**src/rtl/universal_shift_register_param.sv**
```systemverilog
`timescale 1ns/1ps
// universal_shift_register_param
// Parametrised universal shift register with parallel load, serial fill and
// serial outputs, plus a multi-position shift sequencer that applies COUNT
// single-bit shifts (one per enabled clock) with a busy/done handshake.
module universal_shift_register_param #(
  parameter int unsigned WIDTH = 8,
  parameter int unsigned CNT_W = 4
) (
  input  logic             clk,
  input  logic             reset,
  input  logic             enable,
  input  logic             load,
  input  logic [WIDTH-1:0] parallel_in,
  input  logic             start,
  input  logic [2:0]       mode,
  input  logic [CNT_W-1:0] count,
  input  logic             ser_in_left,
  input  logic             ser_in_right,
  output logic [WIDTH-1:0] q,
  output logic             ser_out_left,
  output logic             ser_out_right,
  output logic             busy,
  output logic             done
);

  localparam logic [2:0] MODE_LSL = 3'b000;
  localparam logic [2:0] MODE_LSR = 3'b001;
  localparam logic [2:0] MODE_ROL = 3'b010;
  localparam logic [2:0] MODE_ROR = 3'b011;
  localparam logic [2:0] MODE_ASR = 3'b100;

  typedef enum logic {
    ST_IDLE  = 1'b0,
    ST_SHIFT = 1'b1
  } state_t;

  state_t           r_state;
  logic [WIDTH-1:0] r_q;
  logic [2:0]       r_mode;
  logic [CNT_W-1:0] r_remaining;
  logic             r_busy;
  logic             r_done;

  logic             w_mode_valid;
  logic             w_last_shift;
  logic [WIDTH-1:0] w_shifted;

  // Single-position shift of the current contents in the given mode.
  function automatic logic [WIDTH-1:0] f_shift(
    input logic [2:0]       f_mode,
    input logic [WIDTH-1:0] f_val,
    input logic             f_fill_left,
    input logic             f_fill_right
  );
    logic [WIDTH-1:0] v_res;
    v_res = f_val;
    case (f_mode)
      MODE_LSL: v_res = {f_val[WIDTH-2:0], f_fill_right};
      MODE_LSR: v_res = {f_fill_left, f_val[WIDTH-1:1]};
      MODE_ROL: v_res = {f_val[WIDTH-2:0], f_val[WIDTH-1]};
      MODE_ROR: v_res = {f_val[0], f_val[WIDTH-1:1]};
      MODE_ASR: v_res = {f_val[WIDTH-1], f_val[WIDTH-1:1]};
      default:  v_res = f_val;
    endcase
    return v_res;
  endfunction

  // Command decode and next shift value; serial fills are sampled live.
  always_comb begin
    w_mode_valid = (mode <= MODE_ASR);
    w_last_shift = (r_remaining == CNT_W'(1));
    w_shifted    = f_shift(r_mode, r_q, ser_in_left, ser_in_right);
  end

  // Sequencer FSM: load/start acceptance in IDLE, one shift per enabled edge in SHIFT.
  always_ff @(posedge clk or posedge reset) begin
    if (reset) begin
      r_state     <= ST_IDLE;
      r_q         <= '0;
      r_mode      <= MODE_LSL;
      r_remaining <= '0;
      r_busy      <= 1'b0;
      r_done      <= 1'b0;
    end else begin
      r_done <= 1'b0;
      case (r_state)
        ST_IDLE: begin
          if (load) begin
            r_q <= parallel_in;
          end else if (start && w_mode_valid) begin
            if (count == '0) begin
              r_done <= 1'b1;
            end else begin
              r_mode      <= mode;
              r_remaining <= count;
              r_busy      <= 1'b1;
              r_state     <= ST_SHIFT;
            end
          end
        end
        ST_SHIFT: begin
          if (enable) begin
            r_q         <= w_shifted;
            r_remaining <= r_remaining - CNT_W'(1);
            if (w_last_shift) begin
              r_busy  <= 1'b0;
              r_done  <= 1'b1;
              r_state <= ST_IDLE;
            end
          end
        end
        default: begin
          r_busy  <= 1'b0;
          r_state <= ST_IDLE;
        end
      endcase
    end
  end

  // Outputs; serial outputs track the register contents with no extra latency.
  assign q             = r_q;
  assign busy          = r_busy;
  assign done          = r_done;
  assign ser_out_left  = r_q[WIDTH-1];
  assign ser_out_right = r_q[0];

endmodule

```
**config.mk**
```make
export PLATFORM = asap7
export DESIGN_NAME = universal_shift_register_param
export DESIGN_NICKNAME = d
export VERILOG_FILES = /design/src/rtl/universal_shift_register_param.sv
export SDC_FILE = /design/constraint.sdc
export NUM_CORES = 1
export LEC_CHECK = 0
export BUFFER_PORTS_ARGS = -buffer_cell BUFx2_ASAP7_75t_R
export CORE_MARGIN = 0.75
export CORE_UTILIZATION = 45
export CORNER = BC
export CTS_CLUSTER_SIZE = 28
export DETAILED_ROUTE_END_ITERATION = 16
export HOLD_SLACK_MARGIN = 12.0
export PLACE_DENSITY = 0.69
export SLEW_MARGIN = 20
export SYNTH_ARGS = -nofsm -noshare
export SYNTH_HDL_FRONTEND = slang
export SYNTH_SLANG_ARGS = --single-unit
```
**constraint.sdc**
```tcl
# times in ps, capacitances in fF
create_clock -name clk -period 220 [get_ports clk]
set_clock_uncertainty 20 [all_clocks]
set_input_delay 66 -clock clk [delete_from_list [all_inputs] [get_ports clk]]
set_output_delay 66 -clock clk [all_outputs]
set_load 0.5 [all_outputs]
```
==> results of run 1 <==
## cells by family (layout without fill, tap and decap cells)
group | after synthesis | count (layout) | synth area share
buf+inv | 29 | 67 | 0.0860
simple gates | 38 | 38 | 0.221
compound gates | 47 | 47 | 0.299
flops | 18 | 18 | 0.391
other cells | 1 | 18 | 0.00251
## final cells by class
class	count	area, µm²
fill	204	14.5
multi-input combinational	85	9.08
sequential	18	6.82
timing repair buffer	42	3.25
tap	44	1.28
inverter	22	0.977
tie	18	0.787
clock buffer	3	0.219
## Yosys cell counts
library cell	count
AOI211x1	1
BUFx2	6
AO22x1	1
NAND2x1	5
AND3x1	11
OR2x6	1
INVx1	21
AND5x1	1
BUFx3	1
OR2x4	2
AO221x1	8
INVx2	1
OA211x2	4
TIEHIx1	1
OR3x1	4
OR3x4	2
OAI21x1	4
AOI21x1	3
AND3x2	1
AO21x2	1
NOR2x1	3
AND5x2	1
OR4x2	1
AND2x2	3
AO21x1	13
AND4x1	2
DFFASRHQNx1	18
OR2x2	1
OA21x2	12
## report_power, final
part | total, mW | switching, mW | internal, mW
clock | 0.0565 | 0.0378 | 0.0187
sequential | 0.254 | 0.0489 | 0.205
combinational | 0.494 | 0.223 | 0.271
total | 0.804 | 0.309 | 0.495
## sequential cells by signal, indices dropped and copies added (netlist names)
register     cells
busy             1
done             1
q                8
r_mode           3
r_remaining      4
r_state          1
## critical path: stages (launching register included)
cell	delay, ps
DFFASRHQNx1	52
INVx1	15
BUFx2	16
## how the worst min path moves through the flow
| stage | startpoint | end | depth (start not counted) |
|---|---|---|---|
| after floorplan | busy | busy | 1 |
| after global placement | busy | busy | 1 |
| after detailed placement | busy | busy | 1 |
| after CTS | busy | busy | 1 |
| after global routing | busy | busy | 1 |
| final | busy | busy | 1 |
## per-stage QoR
| step | instance area [µm²] | hold WS, ps | utilization | total power, mW |
|---|---|---|---|---|
| after global routing | 22.4 | 20.5 | 0.608 | 0.836 |
| after global placement | 22.2 | 18.3 | 0.602 | 0.744 |
| after floorplan | 18.2 | 17.1 | - | 0.657 |
| after detailed placement | 22.2 | 18.9 | 0.602 | 0.750 |
| final | 22.4 | 18.6 | 0.608 | 0.804 |
| after CTS | 22.4 | 19.2 | 0.608 | 0.805 |
## metal layers
layer | wire length [µm] | share of wire | global-route usage
M7 | 0 | 0 | 0
M2 | 134 | 0.37 | 0.167
M3 | 169 | 0.47 | 0.160
M6 | 0 | 0 | 0
M4 | 35 | 0.097 | 0.0206
M5 | 20 | 0.056 | 0.0338
==> results.txt, run 1 <==
status = completed
vias in the first global route = 1,377
Syn Area/Cell = 0.131 µm²
final setup vio count = 0
CTS tree = built
Diodes inserted = 0
Distinct cells, synth = 29
Synth Cell Area = 17.5 µm²
Fin Setup TNS = 0 ps
Die Span Y = 7.73 µm
Worst EP arrival = 117 ps
relative slew slack = 0.648
via count = 1,467
# DRC = 0
Final period util = 0.923
Req. time, crit path = 134 ps
Hold/Removal Path Class = reg2reg
most frequent cells in the layout = BUFx2, INVx1, DFFASRHQNx1, TIEHIx1, AO21x1
first-pass GRT wire length = 584 µm
Post-CTS Setup Inserts = 0
die area = 59.7 µm²
ratio of cells with drive above 1 in the final layout = 0.399
Final GP Congestion = 0.513
Sink Count = 18
Crit Path Max Fanout = 3
fin cells = 232
Num CTS Buffers = 3
Worst Tran Pin Value = 113 ps
1st-pass router iterations = 4
Congestion Overflow GR = 0
die width = 7.73 µm
setup ws final = 17.0 ps
num ports = 34
CP Capture Type = output pin
GRT Total Usage = 0.0781
Reg2Reg Setup Slack = 32 ps
Max Cap Viol = 0
Core Rows = 22
Synth top area share = 0.391
post_cts resized = 0
H-tree depth reported by CTS = 1
VDD IR-drop max = 7.19 mV
Power Density = 35,900 nW/µm²
Seq/Total Area, Yosys = 0.391
Clock transition at path regs = 23 ps
Placed Cells = 229
type of element launching the critical path = register
CTS max path bufs = 2
top cells by area in the synthesized netlist = DFFASRHQNx1, OA21x2, AO221x1
Worst Setup EP = q[0]
Synth Instances = 133
cell leakage power = 11.5 nW
Clock Latency Late Sink = 33 ps
core area = 36.9 µm²
cts hold-fix bufs = 0
Root Driver = BUFx2
post-layout minimum cycle time = 203 ps
antenna violation net count after detailed routing = 0
max-slew violations = 0
Setup CP Type = reg2out
DPL Wire Length = 283 µm
Yosys Warn Count = 1
final-report hold violation count = 0
unrepaired setup endpoints after global routing = no
initial drt markers = 37
Total Routed Length = 360 µm
dpl ws = -6.79 ps
vias per cell = 6.32
nets = 212
Critical Path Start = q[0]
RR Startpoint = r_mode[2]
FF+latch count, synth = 18
DR WL/cell = 1.55 µm
largest net degree at the start of global routing = 22
commonest non-fill, non-tap cell in the layout = BUFx2
port buffer count = 33
area leader, netlist = DFFASRHQNx1
area grow syn2layout = 28.5%
Starting Density = 0.473
FF-to-FF path depth = 5
FMAX = 4930 MHz
Critical R2R Capture = q[0]
Note: power is estimated with default switching activity, not from simulation.
==> inputs of run 2 (changes only) <==
==> constraint.sdc (replaced) <==
# times in ps, capacitances in fF
create_clock -name clk -period 220 [get_ports clk]
set_clock_uncertainty 20 [all_clocks]
set_input_delay 11 -clock clk [delete_from_list [all_inputs] [get_ports clk]]
set_output_delay 11 -clock clk [all_outputs]
set_load 0.5 [all_outputs]
==> run 2 against run 1 <==
  * Critical path depth rose by 5
  * Core utilization rose by 13 points
  * Final area rose by 22%
  * Clock power rose by 40%
  * Sequential power barely moved
  * Non-clock buffer count rose by 65
  * Wire length rose by 27%
  * Global-route usage rose by 2.4 points
  * Sequential share of layout area fell by 5.4 points
  * Hold slack got worse by 6.3 ps
  * Die area did not move
  * Largest power group unchanged
  * Highest routed layer unchanged
==> results.txt, run 2 (synthesis gave the netlist of run 1 again) <==
Total Routed Length = 456 µm (+27%)
Max Cap Viol = 0 (unchanged)
vias in the first global route = 1,772 (+29%)
antenna violation net count after detailed routing = 0 (unchanged)
CTS tree = built
relative slew slack = 0.824 (+0.176)
Clock Latency Late Sink = 34 ps (+2 ps)
type of element launching the critical path = register
CP Capture Type = register
final setup vio count = 0 (unchanged)
ratio of cells with drive above 1 in the final layout = 0.555 (+0.156)
vias per cell = 5.92 (-6.4%)
Post-CTS Setup Inserts = 0 (unchanged)
unrepaired setup endpoints after global routing = no
Sink Count = 18 (unchanged)
fin util = 0.740 (+0.132)
nets = 277 (+31%)
final-report hold violation count = 0 (unchanged)
largest net degree at the start of global routing = 19 (-14%)
1st-pass router iterations = 2 (-2)
Clock transition at path regs = 25 ps (+2 ps)
M4 WL post-DR = 41 µm (+17%)
Power Total = 933 µW (+16%)
Power Density = 34,200 nW/µm² (-4.7%)
Congestion Overflow GR = 0 (unchanged)
Setup CP Type = reg2reg
Core Rows = 22 (unchanged)
Root Driver = BUFx2
first-pass GRT wire length = 766 µm (+31%)
CTS max path bufs = 2 (unchanged)
Final GP Congestion = 0.509 (-0.74%)
Critical R2R Capture = r_mode[1]
M2 WL = 150 µm (+12%)
area grow syn2layout = 56.3%
max FFs per register = 8 (unchanged)
status = completed
Req. time, crit path = 223 ps (+89 ps)
Worst EP arrival = 215 ps (+98 ps)
num ports = 34 (unchanged)
Die Span Y = 7.73 µm (unchanged)
Reg2Reg Setup Slack = 8 ps (-24 ps)
GRT Total Usage = 0.102 (+0.0239)
Hold/Removal Path Class = in2async
RR Startpoint = r_state
DR WL/cell = 1.53 µm (-1.4%)
WL M3 = 245 µm (+45%)
via count = 1,764 (+20%)
FMAX = 4710 MHz (-4.3%)
VDD IR-drop max = 8.29 mV (+15%)
Final period util = 0.964 (+0.0413)
DPL Wire Length = 287 µm (+1.6%)
Worst Tran Pin Value = 56.2 ps (-56.4 ps)
most frequent cells in the layout = BUFx2, INVx1, DFFASRHQNx1, TIEHIx1, AO21x1
Crit Path Max Fanout = 17 (+14)
Critical Path Start = r_state
Worst Setup EP = r_mode[1]
port buffer count = 33 (unchanged)
initial drt markers = 46 (+24%)
FILL cells = 211 (+3.4%)
die area = 59.7 µm² (unchanged)
core area = 36.9 µm² (unchanged)
H-tree depth reported by CTS = 1 (unchanged)
Num CTS Buffers = 3 (unchanged)
max-slew violations = 0 (unchanged)
Diodes inserted = 0 (unchanged)
die width = 7.73 µm (unchanged)
Fin Setup TNS = 0 ps (unchanged)
Starting Density = 0.473 (unchanged)
# DRC = 0 (unchanged)
FF-to-FF path depth = 7 (+2)
cell leakage power = 14.6 nW (+26%)
post-layout minimum cycle time = 212 ps (+9.09 ps)
commonest non-fill, non-tap cell in the layout = BUFx2
run 2: power breakdown:
group | total, mW | leakage, nW | internal (mW) | switching [mW]
sequential | 0.257 | 2.11 | 0.205 | 0.0523
clock | 0.0793 | 0.283 | 0.0389 | 0.0404
combinational | 0.596 | 12.2 | 0.343 | 0.253
run 2: metal layers:
layer	share of wire	global-route usage	up-vias
M6	0	0	0
M5	0.039	0.0293	0
M7	0	0	-
M3	0.54	0.237	116
M1	-	-	691
M4	0.090	0.0199	24
M2	0.33	0.204	933
run 2: cell type report:
cell class,count,area (µm²),area share
multi-input combinational,85,9.08,0.333
timing repair buffer,107,7.93,0.291
sequential,18,6.82,0.250
tap,44,1.28,0.0470
inverter,22,0.977,0.0358
tie,18,0.787,0.0289
clock buffer,4,0.394,0.0144
run 2: through the flow:
stage	setup WS [ps]	hold WS, ps	cell area [µm²]	std cells
final	7.91	12.3	27.3	298
after global routing	2.11	13.7	27.3	298
after CTS	10.1	13.5	27.3	298
after detailed placement	23.3	9.72	21.9	225
after global placement	27.9	9.36	21.9	225
after floorplan	35.7	-4.12	18.2	150
run 2: worst max-delay path: stages (launching register included):
cell,delay [ps]
DFFASRHQNx1,51
BUFx6f,21
AND4x1,32
NAND2x1,17
BUFx3,20
NAND2x1,8
OA21x2,16
BUFx2,12
run 2: how the worst min path moves through the flow:
stage | start | to | cells past startpoint
4_1_cts | count[0] | r_remaining[0] | 5
3_5_place_dp | mode[2] | r_mode[2] | 2
5_1_grt | count[0] | r_remaining[0] | 5
6_report | reset | r_remaining[0] | 6
3_3_place_gp | mode[1] | r_mode[1] | 2
2_1_floorplan | mode[1] | r_mode[1] | 1
run 2: repair_timing:
action,CTS,global route
resized for setup,0,0
hold buffers,69,0
endpoints found under the hold margin,36,0
==> inputs of run 3 (changes only) <==
Settings changed: CELL_PAD_IN_SITES_DETAIL_PLACEMENT set to 1, CELL_PAD_IN_SITES_GLOBAL_PLACEMENT set to 1, CORE_UTILIZATION 45 to 41, PLACE_DENSITY 0.69 to 0.79.
==> run 3 against run 2 <==
  * Non-clock buffer count unchanged
  * First-iteration DRC count decreased by 43%
  * Largest cell class unchanged
  * Critical endpoint is now q[0]
  * Final area is 0.59% lower
==> results.txt, run 3 (synthesis gave the netlist of run 1 again) <==
Req. time, crit path = 233 ps (+10 ps)
area grow syn2layout = 55.4%
ratio of cells with drive above 1 in the final layout = 0.553 (-0.00176)
first-pass GRT wire length = 881 µm (+15%)
Core Rows = 23 (+4.5%)
# DRC = 0 (unchanged)
FILL cells = 354 (+68%)
H-tree depth reported by CTS = 1 (unchanged)
stages on the worst setup path = 6 (-1)
post-layout minimum cycle time = 207 ps (-5.30 ps)
via count = 1,819 (+3.1%)
post-placement cell area = 21.8 µm² (-0.40%)
Diodes inserted = 0 (unchanged)
cell leakage power = 14.3 nW (-1.7%)
FMAX = 4840 MHz (+2.6%)
Power Density = 34,000 nW/µm² (-0.41%)
status = completed
Worst Tran Pin Value = 57.6 ps (+1.38 ps)
Placed Cells = 226 (+0.44%)
antenna violation net count after detailed routing = 0 (unchanged)
Critical path buffers and inverters = 2 (-1)
Total Routed Length = 546 µm (+20%)
initial drt markers = 26 (-43%)
Design Area, Final = 27.1 µm² (-0.59%)
nets = 277 (unchanged)
CP top delay family = compound AO/OA/AOI/OAI gates
1st-pass router iterations = 4 (+2)
WL M3 = 307 µm (+25%)
Critical R2R Capture = q[0]
vias per cell = 6.08 (+2.8%)
Sink Count = 18 (unchanged)
DR WL/cell = 1.83 µm (+19%)
M2 WL = 187 µm (+25%)
max-slew violations = 0 (unchanged)
CP Capture Type = register
num ports = 34 (unchanged)
Crit Path Max Fanout = 8 (-9)
CTS max path bufs = 2 (unchanged)
Num CTS Buffers = 3 (unchanged)
Worst Setup EP = q[0]
Clock transition at path regs = 23 ps (-2 ps)
Setup CP Type = reg2reg
final-report hold violation count = 0 (unchanged)
die width = 8.02 µm (+3.8%)
unrepaired setup endpoints after global routing = no
Critical Path Max Stage Delay = 57 ps (+6 ps)
type of element launching the critical path = register
commonest non-fill, non-tap cell in the layout = BUFx2
Fin Setup TNS = 0 ps (unchanged)
core area = 40.2 µm² (+9.1%)
crit-path cells = INVx1, AND3x1, AOI21x1, AO21x1, BUFx2, OA21x2
most frequent cells in the layout = BUFx2, INVx1, DFFASRHQNx1, TIEHIx1, AO21x1
M4 WL post-DR = 32 µm (-22%)
Final GP Congestion = 0.510 (+0.24%)
post_cts resized = 0 (unchanged)
Clock Latency Late Sink = 33 ps (about the same)
relative slew slack = 0.820 (-0.00430)
Congestion Overflow GR = 0 (unchanged)
Reg2Reg Setup Slack = 13 ps (+5 ps)
RR Startpoint = r_state
GRT Total Usage = 0.106 (+0.00435)
Max Cap Viol = 0 (unchanged)
port buffer count = 33 (unchanged)
die area = 64.4 µm² (+7.8%)
largest net degree at the start of global routing = 19 (unchanged)
Hold/Removal Path Class = in2reg
max FFs per register = 8 (unchanged)
Die Span Y = 8.02 µm (+3.8%)
Starting Density = 0.434 (-0.0394)
Final period util = 0.940 (-0.0241)
Worst EP arrival = 220 ps (+5 ps)
CTS tree = built
DPL Wire Length = 308 µm (+7.2%)
Slowest-stage cell, CP = DFFASRHQNx1
FF-to-FF path depth = 6 (-1)
Hold Path Stages = 5
VDD IR-drop max = 9.22 mV (+11%)
Root Driver = BUFx2
Critical Path Start = r_state
vias in the first global route = 1,892 (+6.8%)
fin cells = 299 (+0.34%)
final setup vio count = 0 (unchanged)
[run 3: layout make-up]
type / instances / area, µm² / share of cell area
Clock buffer: 3 / 0.219 / 0.00806
Timing Repair Buffer: 107 / 7.89 / 0.291
Tie cell: 18 / 0.787 / 0.0290
Inverter: 22 / 0.977 / 0.0360
Multi-Input combinational cell: 85 / 9.08 / 0.335
Sequential cell: 18 / 6.82 / 0.252
Tap cell: 46 / 1.34 / 0.0495
[run 3: power breakdown]
group	switching, mW	leakage, nW	internal (mW)
registers	0.0557	2.11	0.205
clock network	0.0376	0.130	0.0187
logic	0.259	12.1	0.347
[run 3: tightest hold or removal path, cell delays in order]
cell,delay [ps]
BUFx2,10
BUFx2,13
BUFx2,12
OA211x2,21
AO21x2,14
[run 3: routing by layer]
metal,part of all wire,vias to the layer above,GRT usage
M3,0.56,103,0.254
M4,0.059,22,0.0145
M7,0,-,0
M5,0.035,0,0.0338
M2,0.34,1004,0.207
M1,-,690,-
M6,0,0,0
[run 3: worst min path at each step]
| stage | from | endpoint | slack, ps |
|---|---|---|---|
| global route | count[0] | r_remaining[0] | 15 |
| detailed placement | mode[0] | r_mode[0] | 10 |
| floorplan | mode[1] | r_mode[1] | -4 |
| CTS | start | done | 13 |
| finish | count[0] | r_remaining[0] | 15 |
| global placement | mode[0] | r_mode[0] | 9 |
[run 3: repair_timing]
action                                  CTS  global route
setup buffers                             0             2
hold buffers                             68             0
endpoints found under the hold margin    36             0
endpoints found under the setup margin    0             1
[run 3: through the flow]
step | worst slack (ps) | total power [mW] | hold slack (ps) | util
CTS | 13.4 | 0.894 | 12.9 | 0.670
floorplan | 35.7 | 0.657 | -4.12 | -
detailed placement | 24.4 | 0.748 | 9.63 | 0.541
global route | 8.38 | 0.960 | 15.0 | 0.674
finish | 13.2 | 0.923 | 15.2 | 0.674
global placement | 28.0 | 0.740 | 9.30 | 0.541
